**src/rtl/uart_rx_deserializer_if.sv**
```systemverilog
// Core-side byte handshake of the UART receiver: the receiver drives data/valid and the
// consumer drives ready.
interface uart_rx_deserializer_if #(
  parameter int unsigned DATA_BITS = 8
) ();
  logic [DATA_BITS-1:0] rx_data;
  logic                 rx_valid;
  logic                 rx_ready;

  modport master (
    output rx_data,
    output rx_valid,
    input  rx_ready
  );

  modport slave (
    input  rx_data,
    input  rx_valid,
    output rx_ready
  );
endinterface

```
**src/rtl/uart_rx_deserializer.sv**
```systemverilog
// UART receive path: synchronises rx_in, frames start/data/stop bits and hands each byte
// to the consumer on a valid/ready handshake, flagging framing errors and overruns.
module uart_rx_deserializer #(
  parameter int unsigned CLKS_PER_BIT = 16,
  parameter int unsigned DATA_BITS    = 8
) (
  input  logic                   rx_clk_i,
  input  logic                   reset_ni,
  input  logic                   rx_in_i,
  uart_rx_deserializer_if.master rx_if,
  output logic                   frame_err_o,
  output logic                   overrun_o,
  output logic                   busy_o
);

  localparam int unsigned CntW = $clog2(CLKS_PER_BIT);
  localparam int unsigned BitW = (DATA_BITS > 1) ? $clog2(DATA_BITS) : 1;

  localparam logic [CntW-1:0] CntMax = CntW'(CLKS_PER_BIT - 1);
  localparam logic [CntW-1:0] CntMid = CntW'(CLKS_PER_BIT / 2 - 1);
  localparam logic [BitW-1:0] BitMax = BitW'(DATA_BITS - 1);

  localparam logic [2:0] StIdle     = 3'd0;
  localparam logic [2:0] StStart    = 3'd1;
  localparam logic [2:0] StData     = 3'd2;
  localparam logic [2:0] StStop     = 3'd3;
  localparam logic [2:0] StWaitIdle = 3'd4;

  logic [1:0]           sync_q;
  logic                 rx_s;
  logic [2:0]           state_q, state_d;
  logic [CntW-1:0]      clk_cnt_q, clk_cnt_d;
  logic [BitW-1:0]      bit_cnt_q, bit_cnt_d;
  logic [DATA_BITS-1:0] shift_q, shift_d;
  logic [DATA_BITS-1:0] data_q, data_d;
  logic                 valid_q, valid_d;
  logic                 ferr_q, ferr_d;
  logic                 ovr_q, ovr_d;
  logic                 accept;

  // Two-flop synchroniser; resets to the idle (high) line level.
  always_ff @(posedge rx_clk_i or negedge reset_ni) begin
    if (!reset_ni) begin
      sync_q <= 2'b11;
    end else begin
      sync_q <= {sync_q[0], rx_in_i};
    end
  end

  assign rx_s   = sync_q[1];
  assign accept = valid_q && rx_if.rx_ready;

  always_comb begin
    state_d   = state_q;
    clk_cnt_d = clk_cnt_q;
    bit_cnt_d = bit_cnt_q;
    shift_d   = shift_q;
    data_d    = data_q;
    valid_d   = valid_q;
    ferr_d    = 1'b0;
    ovr_d     = 1'b0;

    if (accept) begin
      valid_d = 1'b0;
    end

    case (state_q)
      StIdle: begin
        clk_cnt_d = '0;
        bit_cnt_d = '0;
        if (!rx_s) begin
          state_d = StStart;
        end
      end

      StStart: begin
        if (clk_cnt_q == CntMid) begin
          clk_cnt_d = '0;
          bit_cnt_d = '0;
          state_d   = rx_s ? StIdle : StData;
        end else begin
          clk_cnt_d = clk_cnt_q + 1'b1;
        end
      end

      StData: begin
        if (clk_cnt_q == CntMax) begin
          clk_cnt_d = '0;
          // LSB arrives first, so shifting right from the MSB leaves bits in order.
          shift_d   = {rx_s, shift_q[DATA_BITS-1:1]};
          if (bit_cnt_q == BitMax) begin
            bit_cnt_d = '0;
            state_d   = StStop;
          end else begin
            bit_cnt_d = bit_cnt_q + 1'b1;
          end
        end else begin
          clk_cnt_d = clk_cnt_q + 1'b1;
        end
      end

      StStop: begin
        if (clk_cnt_q == CntMax) begin
          clk_cnt_d = '0;
          if (rx_s) begin
            // A handshake completing this cycle frees the output register for the new byte.
            if (!valid_q || accept) begin
              data_d  = shift_q;
              valid_d = 1'b1;
            end else begin
              ovr_d = 1'b1;
            end
            state_d = StIdle;
          end else begin
            ferr_d  = 1'b1;
            state_d = StWaitIdle;
          end
        end else begin
          clk_cnt_d = clk_cnt_q + 1'b1;
        end
      end

      StWaitIdle: begin
        clk_cnt_d = '0;
        bit_cnt_d = '0;
        if (rx_s) begin
          state_d = StIdle;
        end
      end

      default: begin
        clk_cnt_d = '0;
        bit_cnt_d = '0;
        state_d   = StIdle;
      end
    endcase
  end

  always_ff @(posedge rx_clk_i or negedge reset_ni) begin
    if (!reset_ni) begin
      state_q   <= StIdle;
      clk_cnt_q <= '0;
      bit_cnt_q <= '0;
      shift_q   <= '0;
      data_q    <= '0;
      valid_q   <= 1'b0;
      ferr_q    <= 1'b0;
      ovr_q     <= 1'b0;
    end else begin
      state_q   <= state_d;
      clk_cnt_q <= clk_cnt_d;
      bit_cnt_q <= bit_cnt_d;
      shift_q   <= shift_d;
      data_q    <= data_d;
      valid_q   <= valid_d;
      ferr_q    <= ferr_d;
      ovr_q     <= ovr_d;
    end
  end

  assign rx_if.rx_data  = data_q;
  assign rx_if.rx_valid = valid_q;
  assign frame_err_o    = ferr_q;
  assign overrun_o      = ovr_q;
  assign busy_o         = (state_q != StIdle);

endmodule

```
**src/flat_wrapper.sv**
```systemverilog
// flat-port wrapper written by rule: the top's interface ports become plain ports
module uart_rx_deserializer_flat 
#(
  parameter int unsigned CLKS_PER_BIT = 16,
  parameter int unsigned DATA_BITS    = 8
)
  (rx_clk_i, reset_ni, rx_in_i, frame_err_o, overrun_o, busy_o, rx_if_rx_data, rx_if_rx_valid, rx_if_rx_ready);
  uart_rx_deserializer_if #(.DATA_BITS(DATA_BITS)) rx_if_i ();
  input  logic rx_clk_i;
  input  logic reset_ni;
  input  logic rx_in_i;
  output logic frame_err_o;
  output logic overrun_o;
  output logic busy_o;
  output wire logic [$bits(rx_if_i.rx_data)-1:0] rx_if_rx_data;
  output wire logic [$bits(rx_if_i.rx_valid)-1:0] rx_if_rx_valid;
  input wire logic [$bits(rx_if_i.rx_ready)-1:0] rx_if_rx_ready;
  assign rx_if_rx_data = rx_if_i.rx_data;
  assign rx_if_rx_valid = rx_if_i.rx_valid;
  assign rx_if_i.rx_ready = rx_if_rx_ready;
  uart_rx_deserializer #(.CLKS_PER_BIT(CLKS_PER_BIT), .DATA_BITS(DATA_BITS)) u_core (.rx_clk_i(rx_clk_i), .reset_ni(reset_ni), .rx_in_i(rx_in_i), .rx_if(rx_if_i), .frame_err_o(frame_err_o), .overrun_o(overrun_o), .busy_o(busy_o));
endmodule
```
**config.mk**
```make
export PLATFORM = asap7
export DESIGN_NAME = uart_rx_deserializer_flat
export DESIGN_NICKNAME = d
export VERILOG_FILES = /design/src/rtl/uart_rx_deserializer_if.sv /design/src/rtl/uart_rx_deserializer.sv /design/src/flat_wrapper.sv
export SDC_FILE = /design/constraint.sdc
export NUM_CORES = 1
export LEC_CHECK = 0
export ABC_AREA = 1
export BUFFER_PORTS_ARGS = -buffer_cell BUFx2_ASAP7_75t_R
export CAP_MARGIN = 10
export CORE_MARGIN = 1.2
export CORE_UTILIZATION = 40
export CORNER = TC
export DETAILED_ROUTE_END_ITERATION = 10
export PLACE_DENSITY = 0.56
export SYNTH_ARGS = -nofsm -noshare
export SYNTH_HDL_FRONTEND = slang
export SYNTH_SLANG_ARGS = --single-unit
```
**constraint.sdc**
```tcl
# times in ps, capacitances in fF
create_clock -name rx_clk_i -period 350 [get_ports rx_clk_i]
set_clock_uncertainty 10 [all_clocks]
set_input_delay 70 -clock rx_clk_i [delete_from_list [all_inputs] [get_ports rx_clk_i]]
set_output_delay 70 -clock rx_clk_i [all_outputs]
set_load 3 [all_outputs]
```
==> out/qor.yml, run 1 <==
clock.fmax_mhz: 3000
tightest_slew_ps: 106
drv_cap: 0
async_flop_share_pct: 100
cts-root-buf: "BUFx2"
tritoncts: "built"
leakagePower_nw: 22.1
yosys_warnings: 1
clkLatencyLatePin_ps: 51
critical_path.cell_chain: "NAND2x1, INVx1, NAND2x1, BUFx2"
worst_setup_path_start_kind: "flop"
slew_viol_final: 0
initial_utilization_pct: 42.0
worstSetupPathType: "reg2out"
cpPeakStageDelay_ps: 94
yosys-top-cells-count: "INVx1, DFFASRHQNx1, NAND2x1"
io_buffers: 15
syn_avg_cell_area_um2: 0.151
finalCritPeriodShare_pct: 95.4
grt_pass1_wl_um: 653
syn_inst: 175
gr-usage-all-layers_pct: 4.62
fp.dieArea_um2: 111
peakVddDrop_mv: 2.14
overflow: 0
setup_slack_ps: 16.3
drc: 0
cts_max_path_buffers: 2
placementRows: 29
yosysMostFrequentCell: "INVx1"
path_max_fanout: 4
crit_required_ps: 270
grt_max_degree: 19
synth_top_area_share_pct: 44.4
clkTransAtPathRegs_ps: 32
drtPass1Iterations: 2
wire_per_inst_um: 1.33
htreeDepth: 2
place_hpwl_um: 283
synth_area_um2: 26.5
ant_nets: 0
nNetsFinal: 233
cp-end-kind: "output port"
cp_slowest_cell: "DFFASRHQNx1"
hp-class: "in2async"
relSlewSlack_pct: 66.9
diodes: 0
outcome: "completed"
ioPinCount: 16
synth.ff_latch_count: 31
yosysUniqueCellTypes: 27
synthFlopType: "DFFASRHQNx1"
cts_num_sinks: 31
tns_ps: 0
initialDrtViolationCount: 31
synthToLayoutAreaGrowth_pct: 17.8
cts_buffers: 5
route.vias.total: 1524
gp_congestion: 0.515
yosysSeqAreaShare_pct: 44.4
synth_top_area_cell: "DFFASRHQNx1"
coreArea_um2: 63.0
whs_ps: 7.77
die_w_um: 10.5
dpl_worst_slack_ps: 56.4
die_y_um: 10.5
grt_pass1_vias: 1410
finalSetupViolCount: 0
final_core_util_pct: 49.5
crit_top_cell: "NAND2x1"
routed_wl_um: 382
drive_gt1_share_pct: 24.3
viasPerCell: 5.29
powerDensity_mw_per_mm2: 9360
synth_area_leaders: "DFFASRHQNx1, NAND2x1, NAND3x1"
arrival_ps: 254
hold_violations: 0
rsz0062_at_grt: "false"
min_period_ps: 334
[logic make-up (layout without fill, tap and decap cells)]
kind of cell           after synthesis  after routing  share of synthesized area [%]
AO/OA/AOI/OAI                       31             31                           11.8
buffers and inverters               39             64                           9.47
other                                1             31                          0.165
flip-flops                          31             31                           44.4
XOR/XNOR                             2              2                           1.21
AND/OR/NAND/NOR                     71             71                           33.0
[cells in the final DEF (no fill, tap or decap)]
cell and n:
NAND3x1 10, AO21x1 16, NAND3x2 3, OR3x1 1, NOR2x2 3, BUFx6f 1, AND3x1 5, DFFASRHQNx1 31
XOR2x2 1, BUFx8 1, AND2x2 2, BUFx10 1, NOR3x2 2, BUFx2 21, NAND2x1 19, INVx8 2
NAND2x2 9, INVx1 32, OAI21x1 5, INVx3 1, NOR2x1 15, INVx2 1, NOR3x1 1, XNOR2x2 1
OR2x2 1, AOI21x1 8, TIEHIx1 31, OA21x2 1, AO21x2 1, BUFx3 4
[where the power goes]
group	leakage (nW)	total, W	switching [W]	internal (W)
logic	16.1	0.000118	0.0000763	0.0000413
registers	5.01	0.0000998	0.0000163	0.0000835
clock network	0.964	0.0000744	0.0000373	0.0000371
[final cells by class]
cell class,count,area [µm²]
multi-input combinational,104,12.2
clock buffer,7,0.744
tie,31,1.36
timing repair buffer,21,1.66
clock inverter,1,0.0729
fill,358,31.8
inverter,35,1.75
tap,58,1.69
sequential,31,11.8
[metrics by stage]
stage               total power [W]  std cells  area, µm²
floorplan                  0.000201        205       27.8
global placement           0.000216        277       30.1
detailed placement         0.000216        277       30.1
CTS                        0.000289        285       31.0
global route               0.000306        288       31.2
finish                     0.000292        288       31.2
[registers in the layout, summed over array words and instances, names as in the netlist]
signal / count
u_core.frame_err_o: 1
u_core.shift_q: 8
u_core.bit_cnt_q: 3
u_core.sync_q: 2
u_core.state_q: 3
u_core.clk_cnt_q: 4
u_core.rx_if.rx_data: 8
u_core.rx_if.rx_valid: 1
u_core.overrun_o: 1
[path summary, 6_finish.rpt]
check,startpoint,to,slack (ps),cells after the start
min,reset_ni,u_core.clk_cnt_q[0]$_DFF_PN0_,8,1
max in group asynchronous,reset_ni,u_core.shift_q[1]$_DFFE_PN0P_,249,2
min in group rx_clk_i,rx_in_i,u_core.sync_q[0]$_DFF_PN1_,22,2
max reg2reg,u_core.state_q[1]$_DFFE_PN0P_,u_core.rx_if.rx_data[4]$_DFFE_PN0P_,55,5
max,u_core.state_q[0]$_DFFE_PN0P_,busy_o,16,4
min reg2reg,u_core.sync_q[0]$_DFF_PN1_,u_core.sync_q[1]$_DFF_PN1_,36,1
[critical path, delay by kind of cell, from the launching register on]
kind                   cells  cell delay, ps
AND/OR/NAND/NOR            2              59
buffers and inverters      2              48
flip-flops                 1              94
[what timing repair did]
item                                    CTS  global route
setup buffers                             0             2
gates resized for setup                   0             0
endpoints found under the setup margin    0             1
endpoints found under the hold margin     0             1
hold buffers                              0             1
[per-layer routing]
layer  global-route usage, %  up-vias  routed length, µm
M6                         0        0                  0
M4                      1.83       12                 23
M5                      1.14        0                  5
M7                         0        -                  0
M2                      11.4      863                177
M1                         -      609                  -
M3                      8.27       40                176
Note: power is estimated with default switching activity, not from simulation.
==> run 2, diff against run 1 <==
--- a/config.mk
+++ b/config.mk
@@ -13,6 +13,7 @@
 export CORNER = TC
 export DETAILED_ROUTE_END_ITERATION = 10
 export PLACE_DENSITY = 0.56
+export RECOVER_POWER = 100
 export SYNTH_ARGS = -nofsm -noshare
 export SYNTH_HDL_FRONTEND = slang
 export SYNTH_SLANG_ARGS = --single-unit
==> run 2 against run 1 <==
Compared with the run above:
- fmax shrank 0.22%
- register-to-register slack lost 30 ps
- clock power hardly changed
- via count fell by 0.39%
- critical path type unchanged
- critical endpoint unchanged
==> out/qor.yml, run 2 (same netlist as run 1, synthesis figures left out) <==
outcome: "completed"
cts_max_path_buffers: 2
cp-end-kind: "output port"
seq_area_um2: 11.8
grt_pass1_vias: 1410
drtPass1Iterations: 4
tightest_slew_ps: 107
io_buffers: 15
gp_congestion: 0.515
timing.rr.start: "u_core.state_q[2]$_DFFE_PN0P_"
r2r-end: "u_core.bit_cnt_q[1]$_DFFE_PN0P_"
fillers: 365
clkLatencyLatePin_ps: 52
ant_nets: 0
path_max_fanout: 4
drv_cap: 0
leakagePower_nw: 21.7
multi_input_area_um2: 11.8
initial_utilization_pct: 42.0
fp.dieArea_um2: 111
cts_buffers: 5
final_core_util_pct: 48.9
coreArea_um2: 63.0
hp-class: "in2async"
reg2reg_depth: 6
tns_ps: 0
rrSetupSlack_ps: 25
viasPerCell: 5.27
worst_setup_path_start_kind: "flop"
rsz0062_at_grt: "false"
die_y_um: 10.5
cts_num_sinks: 31
route.vias.total: 1518
slew_viol_final: 0
grt_pass1_wl_um: 653
ioPinCount: 16
wire_per_inst_um: 1.33
wl_m3_um: 176
post-route-cell-area_um2: 30.8
grt_max_degree: 19
nNetsFinal: 233
routed_wl_um: 384
gr-usage-all-layers_pct: 4.62
drive_gt1_share_pct: 22.6
cts-resized-gates: 0
worstSetupPathType: "reg2out"
route.m4.wl_um: 22
finalSetupViolCount: 0
place_hpwl_um: 283
tritoncts: "built"
min_period_ps: 334
htreeDepth: 2
diodes: 0
peakVddDrop_mv: 2.09
placementRows: 29
overflow: 0
powerDensity_mw_per_mm2: 9280
placed_area_um2: 30.1
clock.fmax_mhz: 2990
drc: 0
final_cell_mix: "INVx1, DFFASRHQNx1, TIEHIx1"
die_w_um: 10.5
final_common_cell: "INVx1"
top_layer: "M5"
cts-root-buf: "BUFx2"
wirelength_m2_um: 179
finalCritPeriodShare_pct: 95.6
synthToLayoutAreaGrowth_pct: 16.3
arrival_ps: 254
relSlewSlack_pct: 66.5
initialDrtViolationCount: 32
clkTransAtPathRegs_ps: 32
crit_required_ps: 270
hold_violations: 0
[run 2: layout make-up]
| type | instances | share of cell area (%) |
|---|---|---|
| multi-input combinational | 104 | 38.3 |
| clock inverter | 1 | 0.237 |
| tap | 58 | 5.49 |
| sequential | 31 | 38.2 |
| inverter | 35 | 5.68 |
| clock buffer | 7 | 2.41 |
| tie | 31 | 4.40 |
| timing repair buffer | 21 | 5.30 |
[run 2: per-stage QoR]
step / cells / total power (W) / setup slack, ps / hold WS [ps]
after floorplan: 205 / 0.000201 / 78.1 / 33.3
after CTS: 285 / 0.000289 / 1.73 / 2.55
after global placement: 277 / 0.000216 / 59.1 / 38.3
after detailed placement: 277 / 0.000216 / 56.4 / 38.0
final: 288 / 0.000286 / 15.5 / 6.82
after global routing: 288 / 0.000299 / 5.67 / 4.54
[run 2: timing repair]
item	4_1_cts	5_1_grt
setup buffers	0	2
hold buffers	0	1
endpoints found under the setup margin	0	1
hold endpoints to repair	0	1
[run 2: metal layers]
metal | GRT usage (%) | up-vias
M7 | 0 | -
M6 | 0 | 0
M5 | 1.14 | 0
M4 | 1.83 | 12
M3 | 8.27 | 38
M2 | 11.4 | 857
M1 | - | 611
[run 2: worst max path at each step]
stage          cells past startpoint  slack [ps]                           from                                  end
6_report                           4          16  u_core.state_q[0]$_DFFE_PN0P_                               busy_o
5_1_grt                            4           6  u_core.state_q[0]$_DFFE_PN0P_                               busy_o
4_1_cts                            4           2  u_core.state_q[0]$_DFFE_PN0P_                               busy_o
3_5_place_dp                       5          56  u_core.state_q[0]$_DFFE_PN0P_  u_core.rx_if.rx_data[6]$_DFFE_PN0P_
3_3_place_gp                       5          59  u_core.state_q[0]$_DFFE_PN0P_  u_core.rx_if.rx_data[0]$_DFFE_PN0P_
2_1_floorplan                      6          78  u_core.state_q[1]$_DFFE_PN0P_        u_core.shift_q[2]$_DFFE_PN0P_
[run 2: worst max-delay path: stages, from the launching register on]
cell	delay (ps)
DFFASRHQNx1	94
NAND2x1	44
INVx1	23
NAND2x1	14
BUFx2	26
[run 2: where the power goes]
group	total [W]	internal [W]	switching [W]
Combinational	0.000113	0.0000398	0.0000736
Clock	0.0000746	0.0000371	0.0000375
Sequential	0.0000977	0.0000835	0.0000142
Total	0.000286	0.000160	0.000125
==> run 3, diff against run 2 <==
--- a/config.mk
+++ b/config.mk
@@ -9,10 +9,10 @@
 export BUFFER_PORTS_ARGS = -buffer_cell BUFx2_ASAP7_75t_R
 export CAP_MARGIN = 10
 export CORE_MARGIN = 1.2
-export CORE_UTILIZATION = 40
+export CORE_UTILIZATION = 31
 export CORNER = TC
 export DETAILED_ROUTE_END_ITERATION = 10
-export PLACE_DENSITY = 0.56
+export PLACE_DENSITY = 0.46
 export RECOVER_POWER = 100
 export SYNTH_ARGS = -nofsm -noshare
 export SYNTH_HDL_FRONTEND = slang
==> run 3 against run 2 <==
Compared with the run above:
- clock power down 5.2%
- cell area down 0.47%
- clock-buffer cell count unchanged
- non-clock buffer count down 3
- hold slack better by 16 ps
- wire length down 0.52%
- critical path depth unchanged
- register-to-register slack about the same
- highest routed layer unchanged
- largest cell class unchanged
- fmax up 2.8%
==> out/qor.yml, run 3 (same netlist as run 1, synthesis figures left out) <==
finalCritPeriodShare_pct: 93.0
diodes: 0
fp.dieArea_um2: 136
viasPerCell: 5.13
gp_congestion: 0.508
clkLatencyLatePin_ps: 50
outcome: "completed"
wirelength_m2_um: 172
grt_max_degree: 32
route.m4.wl_um: 19
ant_nets: 0
routed_wl_um: 382
arrival_ps: 245
crit_buf_inv: 2
crit_top_cell: "NAND2x1"
intPower_w: 0.000157
stdcell_count: 292
cp-end-kind: "output port"
final_cell_mix: "INVx1, DFFASRHQNx1, TIEHIx1"
die_y_um: 11.6
critical_path.cell_chain: "NAND2x1, INVx1, NAND2x1, BUFx2"
cts-root-buf: "BUFx2"
worstSetupPathType: "reg2out"
powerDensity_mw_per_mm2: 9080
drive_gt1_share_pct: 21.2
initialDrtViolationCount: 40
final_core_util_pct: 37.5
cp_slowest_cell: "DFFASRHQNx1"
swShare_pct: 43.6
cts_num_sinks: 31
cpPeakStageDelay_ps: 90
coreArea_um2: 81.8
hp-class: "in2reg"
multi_input_area_um2: 11.8
leakagePower_nw: 21.0
p_seq_share_pct: 34.0
clkPwrFrac_pct: 25.4
slew_viol_final: 0
placedCellCount: 283
nNetsFinal: 230
fillers: 437
relSlewSlack_pct: 44.3
crit_required_ps: 270
io_buffers: 15
drtPass1Iterations: 2
path_max_fanout: 5
seq_area_um2: 11.8
combPwrFrac_pct: 40.6
min_period_ps: 325
placed_area_um2: 30.1
cts_max_path_buffers: 2
rsz0062_at_grt: "false"
place_hpwl_um: 279
ioPinCount: 16
die_w_um: 11.6
netSwitchingPower_w: 0.000121
drv_cap: 0
final_common_cell: "INVx1"
grt_pass1_vias: 1407
synthToLayoutAreaGrowth_pct: 15.8
wire_per_inst_um: 1.31
hold_violations: 0
wl_m3_um: 177
tightest_slew_ps: 178
tritoncts: "built"
worst_setup_path_start_kind: "flop"
clkTransAtPathRegs_ps: 30
post-route-cell-area_um2: 30.6
drc: 0
peakVddDrop_mv: 2.63
grt_pass1_wl_um: 668
initial_utilization_pct: 32.4
route.vias.total: 1498
overflow: 0
cts-resized-gates: 0
placementRows: 33
clock.fmax_mhz: 3070
finalSetupViolCount: 0
gr-usage-all-layers_pct: 3.85
cts_buffers: 5
htreeDepth: 2
tns_ps: 0
crit_family: "flip-flops"
## run 3: cell count changes in the layout (fill, tap and decap cells not counted), sizes merged
cell,before,now
BUF,28,25
INV,36,35
## run 3: final cells by class
class	instances	area share, %
well taps	66	6.28
clock buffers	7	2.43
tie cells	31	4.42
flip-flops and latches	31	38.3
inverters	35	5.71
repair buffers	18	4.33
multi-input cells	104	38.5
## run 3: path summary, 6_finish.rpt
kind / start / endpoint / slack [ps] / depth (start not counted)
setup / recovery: u_core.state_q[1]$_DFFE_PN0P_ / busy_o / 25 / 4
hold / removal: rx_in_i / u_core.sync_q[0]$_DFF_PN1_ / 23 / 2
setup reg to reg: u_core.clk_cnt_q[0]$_DFF_PN0_ / u_core.rx_if.rx_data[2]$_DFFE_PN0P_ / 26 / 5
hold reg to reg: u_core.sync_q[0]$_DFF_PN1_ / u_core.sync_q[1]$_DFF_PN1_ / 36 / 1
max in group asynchronous: reset_ni / u_core.sync_q[1]$_DFF_PN1_ / 235 / 1
min in group asynchronous: reset_ni / u_core.bit_cnt_q[2]$_DFFE_PN0P_ / 28 / 1
## run 3: what timing repair did
item	4_1_cts	5_1_grt
setup endpoints to repair	0	1
setup buffers	0	1
hold buffers	0	1
hold endpoints to repair	0	1
## run 3: metrics by stage
stage	hold WS, ps	total power, W	worst slack [ps]
3_5_place_dp	38.2	0.000216	54.2
5_1_grt	17.2	0.000293	7.36
6_report	22.8	0.000278	24.5
2_1_floorplan	33.3	0.000201	78.1
3_3_place_gp	37.6	0.000216	56.6
4_1_cts	2.96	0.000287	0.637
## run 3: power groups by stage
stage           Clock, W  Combinational [W]  Sequential (W)
6_report       0.0000707           0.000113       0.0000947
5_1_grt        0.0000768           0.000121       0.0000957
4_1_cts        0.0000738           0.000112        0.000102
3_5_place_dp           0           0.000112        0.000104
3_3_place_gp           0           0.000112        0.000104
2_1_floorplan          0          0.0000980        0.000103
## run 3: metal layers
metal  up-vias  part of all wire (%)  track usage [%]
M2         842                    45             9.27
M6           0                     0                0
M1         604                     -                -
M4          13                   5.0             1.50
M7           -                     0                0
M5           0                   3.4             1.37
M3          39                    46             6.85
